[config.mk]
export PLATFORM = asap7
export DESIGN_NAME = regfile_exec_seq
export DESIGN_NICKNAME = d
export VERILOG_FILES = /design/src/rtl/regfile_exec_seq.sv
export SDC_FILE = /design/constraint.sdc
export NUM_CORES = 1
export LEC_CHECK = 0
export BUFFER_PORTS_ARGS = -buffer_cell BUFx2_ASAP7_75t_R
export CAP_MARGIN = 25
export CORE_MARGIN = 3
export CORE_UTILIZATION = 23
export CORNER = BC
export DETAILED_ROUTE_END_ITERATION = 16
export PLACE_DENSITY = 0.42
export SYNTH_ARGS = -nofsm -noshare
export SYNTH_HDL_FRONTEND = slang
export SYNTH_SLANG_ARGS = --single-unit
[constraint.sdc]
# times in ps, capacitances in fF
create_clock -name clk -period 454 [get_ports clk]
set_clock_uncertainty 15 [all_clocks]
set_input_delay 22.7 -clock clk [delete_from_list [all_inputs] [get_ports clk]]
set_output_delay 22.7 -clock clk [all_outputs]
set_load 1 [all_outputs]
[src/rtl/regfile_exec_seq.sv]
// Execute/sequencer stage feeding a 2R/1W register RAM: read, execute, write back, done pulse.
// Optional multiplier for op 10 is enabled by defining EXEC_MUL_EN.
module regfile_exec_seq #(
   parameter int DW = 32,
   parameter int AW = 8
) (
   input  logic          clk,
   input  logic          rst,
   input  logic          instr_valid,
   output logic          instr_ready,
   input  logic [3:0]    instr_op,
   input  logic [AW-1:0] instr_rs1,
   input  logic [AW-1:0] instr_rs2,
   input  logic [AW-1:0] instr_rd,
   output logic [AW-1:0] addr_a,
   output logic [AW-1:0] addr_b,
   input  logic [DW-1:0] data_a,
   input  logic [DW-1:0] data_b,
   output logic [AW-1:0] addr_wr,
   output logic [DW-1:0] data_in,
   output logic          we,
   output logic          done,
   output logic [DW-1:0] result,
   output logic          illegal
);

   localparam logic [1:0] S_IDLE = 2'd0;
   localparam logic [1:0] S_READ = 2'd1;
   localparam logic [1:0] S_EXEC = 2'd2;
   localparam logic [1:0] S_WB   = 2'd3;

   localparam logic [3:0] OP_ADD  = 4'd0;
   localparam logic [3:0] OP_SUB  = 4'd1;
   localparam logic [3:0] OP_AND  = 4'd2;
   localparam logic [3:0] OP_OR   = 4'd3;
   localparam logic [3:0] OP_XOR  = 4'd4;
   localparam logic [3:0] OP_SLL  = 4'd5;
   localparam logic [3:0] OP_SRL  = 4'd6;
   localparam logic [3:0] OP_SRA  = 4'd7;
   localparam logic [3:0] OP_SLT  = 4'd8;
   localparam logic [3:0] OP_SLTU = 4'd9;
   localparam logic [3:0] OP_MUL  = 4'd10;

   logic [1:0]    state_q, state_d;
   logic          instr_ready_q, instr_ready_d;
   logic [3:0]    op_q, op_d;
   logic [AW-1:0] rd_q, rd_d;
   logic [AW-1:0] addr_a_q, addr_a_d;
   logic [AW-1:0] addr_b_q, addr_b_d;
   logic [AW-1:0] addr_wr_q, addr_wr_d;
   logic [DW-1:0] data_in_q, data_in_d;
   logic          we_q, we_d;
   logic          done_q, done_d;
   logic [DW-1:0] result_q, result_d;
   logic          illegal_q, illegal_d;

   logic [DW-1:0] alu_res;
   logic          op_legal;
   logic [4:0]    shamt;

   // op_q stays latched through WB, so legality is re-derived there instead of being stored
   always_comb begin
      alu_res  = '0;
      op_legal = 1'b1;
      shamt    = data_b[4:0];
      case (op_q)
         OP_ADD:  alu_res = data_a + data_b;
         OP_SUB:  alu_res = data_a - data_b;
         OP_AND:  alu_res = data_a & data_b;
         OP_OR:   alu_res = data_a | data_b;
         OP_XOR:  alu_res = data_a ^ data_b;
         OP_SLL:  alu_res = data_a << shamt;
         OP_SRL:  alu_res = data_a >> shamt;
         OP_SRA:  alu_res = $signed(data_a) >>> shamt;
         OP_SLT:  alu_res = {{(DW-1){1'b0}}, ($signed(data_a) < $signed(data_b))};
         OP_SLTU: alu_res = {{(DW-1){1'b0}}, (data_a < data_b)};
`ifdef EXEC_MUL_EN
         OP_MUL:  alu_res = data_a * data_b;
`else
         OP_MUL:  op_legal = 1'b0;
`endif
         default: op_legal = 1'b0;
      endcase
   end

   always_comb begin
      state_d       = state_q;
      instr_ready_d = instr_ready_q;
      op_d          = op_q;
      rd_d          = rd_q;
      addr_a_d      = addr_a_q;
      addr_b_d      = addr_b_q;
      addr_wr_d     = addr_wr_q;
      data_in_d     = data_in_q;
      we_d          = 1'b0;
      done_d        = 1'b0;
      result_d      = result_q;
      illegal_d     = 1'b0;
      case (state_q)
         S_IDLE: begin
            // ready comes up one edge after reset release, then gates acceptance
            instr_ready_d = 1'b1;
            if (instr_valid && instr_ready_q) begin
               op_d          = instr_op;
               rd_d          = instr_rd;
               addr_a_d      = instr_rs1;
               addr_b_d      = instr_rs2;
               instr_ready_d = 1'b0;
               state_d       = S_READ;
            end
         end
         S_READ: state_d = S_EXEC;
         S_EXEC: begin
            data_in_d = op_legal ? alu_res : '0;
            addr_wr_d = rd_q;
            we_d      = op_legal && (rd_q != '0);
            state_d   = S_WB;
         end
         default: begin
            done_d        = 1'b1;
            result_d      = data_in_q;
            illegal_d     = !op_legal;
            instr_ready_d = 1'b1;
            state_d       = S_IDLE;
         end
      endcase
   end

   always_ff @(posedge clk or posedge rst) begin
      if (rst) begin
         state_q       <= S_IDLE;
         instr_ready_q <= 1'b0;
         op_q          <= '0;
         rd_q          <= '0;
         addr_a_q      <= '0;
         addr_b_q      <= '0;
         addr_wr_q     <= '0;
         data_in_q     <= '0;
         we_q          <= 1'b0;
         done_q        <= 1'b0;
         result_q      <= '0;
         illegal_q     <= 1'b0;
      end else begin
         state_q       <= state_d;
         instr_ready_q <= instr_ready_d;
         op_q          <= op_d;
         rd_q          <= rd_d;
         addr_a_q      <= addr_a_d;
         addr_b_q      <= addr_b_d;
         addr_wr_q     <= addr_wr_d;
         data_in_q     <= data_in_d;
         we_q          <= we_d;
         done_q        <= done_d;
         result_q      <= result_d;
         illegal_q     <= illegal_d;
      end
   end

   assign instr_ready = instr_ready_q;
   assign addr_a      = addr_a_q;
   assign addr_b      = addr_b_q;
   assign addr_wr     = addr_wr_q;
   assign data_in     = data_in_q;
   assign we          = we_q;
   assign done        = done_q;
   assign result      = result_q;
   assign illegal     = illegal_q;

endmodule
* Yosys cells after proc, flatten, opt, wreduce, memory -nomap -nowiden
Cells that the tools add are included.
** Storage, ports and cells
- Input bits :: 95
- Bits in registers :: 106
- Output and inout bits :: 92
- Logic and storage cells :: 54
** Cells by class
- Order comparisons :: 2
- Add/subtract/negate cells :: 2
- Bitwise operators :: 3
- Multiplexer cells :: 10
- Shift-type cells :: 3
- Equal/unequal tests :: 12
- Reduce and logical (&&, ||, !) cells :: 10
** Operator list (number)
- 32-bit case mux with 10 select lines :: 1
- 32-bit less-than comparator :: 2
- 32-bit adder :: 1
- 32-bit AND :: 1
- 32-bit two-way mux :: 1
- 32-bit bitwise OR :: 1
- 32-bit by 5-bit << shifter with 32-bit output :: 1
- 32-bit by 5-bit >> shifter with 32-bit output :: 1
- 32-bit by 5-bit >>> shifter with 32-bit output :: 1
- 32-bit subtractor :: 1
- 32-bit bitwise XOR :: 1
- 4-bit by 3-bit == test with 1-bit output (second input constant) :: 4
- 10-bit OR reduction :: 1
- 4-bit by 2-bit == test with 1-bit output (second input constant) :: 2
- 4-bit == test (second input constant) :: 2
- 8-bit nonzero test :: 1
- 2-bit case mux with 3 select lines :: 1
- 1-bit two-way mux :: 5
- 4-bit by 1-bit == test with 1-bit output (second input constant) :: 1
- 4-bit logical NOT :: 1
- 3-bit OR reduction :: 1
- 2-bit by 1-bit == test with 1-bit output (second input constant) :: 1
- 2-bit == test (second input constant) :: 1
- 1-bit logical AND :: 2
- other kinds (7) :: 7

* Depth between registers and ports, before layout
- Depth in word-level cells :: 5
- Depth in mapped cells :: 17
- Gate-level depth less buffers :: 15

* Least setup slack after synthesis
No wires, ideal clock.
- Path type :: input -> register
- Start :: input port data_b[0]
- End :: register data_in_q[31], in the netlist data_in[31]
- Data required time :: 423.5 ps
- Library setup time :: 15.5 ps
- Buffers on the path :: 3
- Stages on the path :: 16
- Path slack :: 77.1 ps
- Data arrival time :: 346.4 ps
- Cell sequence :: BUFx3 > BUFx6f > BUFx3 > AO21x1 > AO31x2 > NAND2x1 > AOI221x1 > OA211x2 > OA21x2 > MAJx2 > MAJx2 > FAx1 > AOI21x1 > OA211x2 > OA211x2 > AOI22x1
** Between the ends
- Word-level cells in the longest chain between the ends :: 3
- Elaborated cells between the ends (all ways) :: 7
- Those cells by class :: 2 x add/sub; 3 x shift; 2 x mux
** RTL lines
- start: declaration :: RTL line 18 : input logic [DW-1:0] data_b,
- 32-bit subtractor (tied with other cells) :: RTL line 68 : OP_SUB: alu_res = data_a - data_b;
- 32-bit case mux with 10 select lines * :: RTL line 66 : case (op_q)
- 32-bit two-way mux * :: RTL line 114 : data_in_d = op_legal ? alu_res : '0;
- end signal: assignment :: RTL line 151 : data_in_q <= data_in_d;
- end: declaration :: RTL line 51 : logic [DW-1:0] data_in_q, data_in_d;
Mark *: on every way between the ends. The rest lies on a longest branch, timed or not.
A chain may end at the register's enable or synchronous reset.

* Final worst setup path
- Start :: input port data_b[0]
- End :: register data_in_q[19], in the netlist data_in[19]
The elaborated chain is that of the path after synthesis.

==> results_dict.tcl <==
set metrics [dict create \
    power_switching_share_pct 44.0 \
    p_seq_share_pct 25.0 \
    grt_first_pass_wirelength_mm 12.3 \
    grt_usage_pct 7.56 \
    leakagePower_nw 144 \
    maxCapViolCount 0 \
    via_per_inst 8.30 \
    register_area_um2 40.2 \
    cts.sink_count 106 \
    nFillCells 4418 \
    r2r_end "data_in[9]" \
    tns_ps 0 \
    cp_max_fo 89 \
    io_pins 187 \
    layout-drive-gt1-share_pct 46.0 \
    wirelength_m2_mm 3.57 \
    routabilityCongestion 0.627 \
    cp.arrival_ps 432 \
    pwr-share-clk_pct 8.7 \
    finalPower_w 0.00305 \
    setup.worst_path.end_class "flip-flop" \
    status "finished, violations left" \
    p_sw_w 0.00134 \
    die_height_um 36.8 \
    h-tree-depth 3 \
    grt.overflow.total 0 \
    violations "max-slew violations" \
    combPwrFrac_pct 66.3 \
    initial_core_util_pct 23.3 \
    ys_seq_area_share_pct 18.4 \
    yosys_register_bits 106 \
    r2r_cells 8 \
    syn_to_final_growth_pct 11.8 \
    vias 20200 \
    cts_max_path_buffers 2 \
    clock_latency_ps 48 \
    hold_path.class "in2async" \
    drc 0 \
    num_rows 113 \
    coreArea_um2 939 \
    num_antenna_cells 0 \
    tightest_slew_ps 334 \
    drt_iter0_markers 456 \
    yosysUniqueCellTypes 48 \
    start_kind "input pin" \
    slew-limit-headroom_pct -4.50 \
    postRouteAntennaNets 0 \
    wl_per_cell_um 3.69 \
    synth_cells 1903 \
    die_area_mm2 0.00136 \
    post-cts-setup-buffer-count 0 \
    clkSlewWorstSetupHoldPaths_ps 17 \
    grt_pass1_vias 17000 \
    syn-mean-instance-area_um2 0.115 \
    floorplan.die.width_um 36.8 \
    synth_warnings 1 \
    io_buffers 186 \
    powerDensity_mw_per_mm2 12500 \
    drt_pre_antenna_iters 5 \
    dpl_cell_area_um2 236 \
    multiInputGateArea_um2 158 \
    timing.fmax_mhz 2460 \
    min_period_over_period_pct 89.5 \
    cts_buffers 9 \
    utilization_pct 26.0 \
    cts_root_buf "BUFx8" \
    setup_viol 0 \
    whs_ps 5.96 \
    maxSlewViolCount 23 \
    ys.flop_type "DFFASRHQNx1" \
    r2r_slack_ps 81 \
    internal-power_w 0.00171 \
    min_period_ps 406 \
    postSynth.asyncResetShare_pct 100 \
    syn_area_um2 219 \
    finalInstanceArea_um2 244 \
    m4_length_mm 1.02 \
    irDropWorstVdd_mv 3.47 \
    grt_max_degree 90 \
    rsz0062_at_grt "false" \
    nets 2246 \
    hpwl_mm 7.26 \
    wl_m3_mm 4.15 \
    path_class "in2reg" \
    tritoncts "built" \
    reg2reg_from "op_q[1]" \
    worst_ep_required_time_ps 480 \
    finalHoldViolations 0 \
    wl_mm 9.00 \
]
[cell families (layout without fill, tap and decap cells)]
logic type | after synthesis | after routing | synth area share, %
simple gates | 579 | 579 | 23.8
compound gates | 714 | 714 | 38.3
xor+xnor | 81 | 81 | 5.96
flops | 106 | 106 | 18.4
fa+ha+maj | 66 | 66 | 4.06
buf+inv | 356 | 501 | 9.51
other cells | 1 | 106 | 0.0200
[placed cells by master, fill, tap and decap left out, types with 9 or more instances in the layout]
master         n
AO32x1        19
AND2x2       123
OA22x2        16
OA21x2       151
AOI22x1       21
INVx1        196
BUFx8          9
AND4x1        22
OR4x1         14
AO21x1       173
OR3x1         70
AOI21x1       31
OAI21x1       40
BUFx3         26
DFFASRHQNx1  106
MAJx2         63
XOR2x2        30
BUFx2        253
AOI211x1      11
AO31x2        14
NOR2x1        69
OAI22x1       13
OR2x2         62
NAND2x1      154
XNOR2x2       48
AO221x1       37
AND3x1        49
OA211x2      153
TIEHIx1      106
[per-stage QoR]
stage	instances	setup WS, ps
final	2436	47.6
after global routing	2436	72.9
after CTS	2436	91.6
after detailed placement	2352	46.9
after global placement	2352	44.6
after floorplan	2008	77.1
[layer usage]
metal  GRT usage (%)  up-vias
M3              14.9     1305
M5              1.33        2
M7                 0        -
M1                 -     7119
M2              17.1    11600
M6                 0        0
M4              3.32      146
[synthesized netlist by cell type, types with 11 or more instances]
cell type,number,area [um2]
OA22x2,16,2.33
NAND2x1,154,13.5
OR4x1,14,1.43
AO221x1,37,5.39
AOI22x1,21,3.06
BUFx2,140,10.2
AO32x1,19,2.22
AOI21x1,31,3.62
XOR2x2,30,4.81
OR3x1,70,6.12
NOR2x1,70,6.12
INVx1,197,8.62
OA211x2,153,17.8
OAI21x1,40,4.67
OA21x2,151,15.4
OR2x2,62,5.42
DFFASRHQNx1,106,40.2
AND2x2,123,10.8
AND4x1,22,2.25
AND3x1,49,4.29
BUFx3,11,0.962
OAI22x1,13,1.90
XNOR2x2,48,7.70
AO31x2,14,3.27
AO21x1,173,15.1
AOI211x1,11,1.92
MAJx2,63,8.27
[timing repair]
item                       4_1_cts  5_1_grt
setup endpoints to repair        0        0
hold buffers                    68        0
gates resized for setup          0        0
hold endpoints to repair        64        0
[worst max-delay path, stage by stage]
cell	delay (ps)
BUFx3	20
BUFx6f	25
NAND2x1	63
OA21x2	25
AO21x1	19
AO21x1	25
AOI221x1	19
AO21x1	26
OR4x1	32
AO221x1	29
OA21x2	15
[flip-flops by register name, summed over array words and instances, names as in the netlist]
register,flops
addr_a,8
instr_ready,1
illegal,1
op_q,4
result,32
data_in,32
addr_b,8
addr_wr,8
rd_q,8
done,1
state_q,2
we,1
[power by group through the flow]
stage | clock network (W) | logic (W) | registers (W)
6_report | 0.000267 | 0.00202 | 0.000763
5_1_grt | 0.000285 | 0.00211 | 0.000777
2_1_floorplan | 0 | 0.00151 | 0.000750
4_1_cts | 0.000273 | 0.00203 | 0.000767
3_3_place_gp | 0 | 0.00199 | 0.000776
3_5_place_dp | 0 | 0.00200 | 0.000779
[cell type report]
| class | count | area share, % |
|---|---|---|
| multi-input cells | 1440 | 64.5 |
| flip-flops and latches | 106 | 16.4 |
| repair buffers | 287 | 8.96 |
| inverters | 198 | 3.56 |
| well taps | 283 | 3.38 |
| tie cells | 106 | 1.90 |
| clock buffers | 9 | 0.644 |
| clock inverters | 7 | 0.609 |
[worst max-delay path by stage]
stage	startpoint	to
final	data_b[0]	data_in[19]
after global routing	op_q[1]	data_in[9]
after CTS	op_q[1]	data_in[9]
after detailed placement	data_a[1]	data_in[31]
after global placement	data_a[1]	data_in[31]
after floorplan	data_b[0]	data_in[31]
Note: power is estimated with default switching activity, not from simulation.
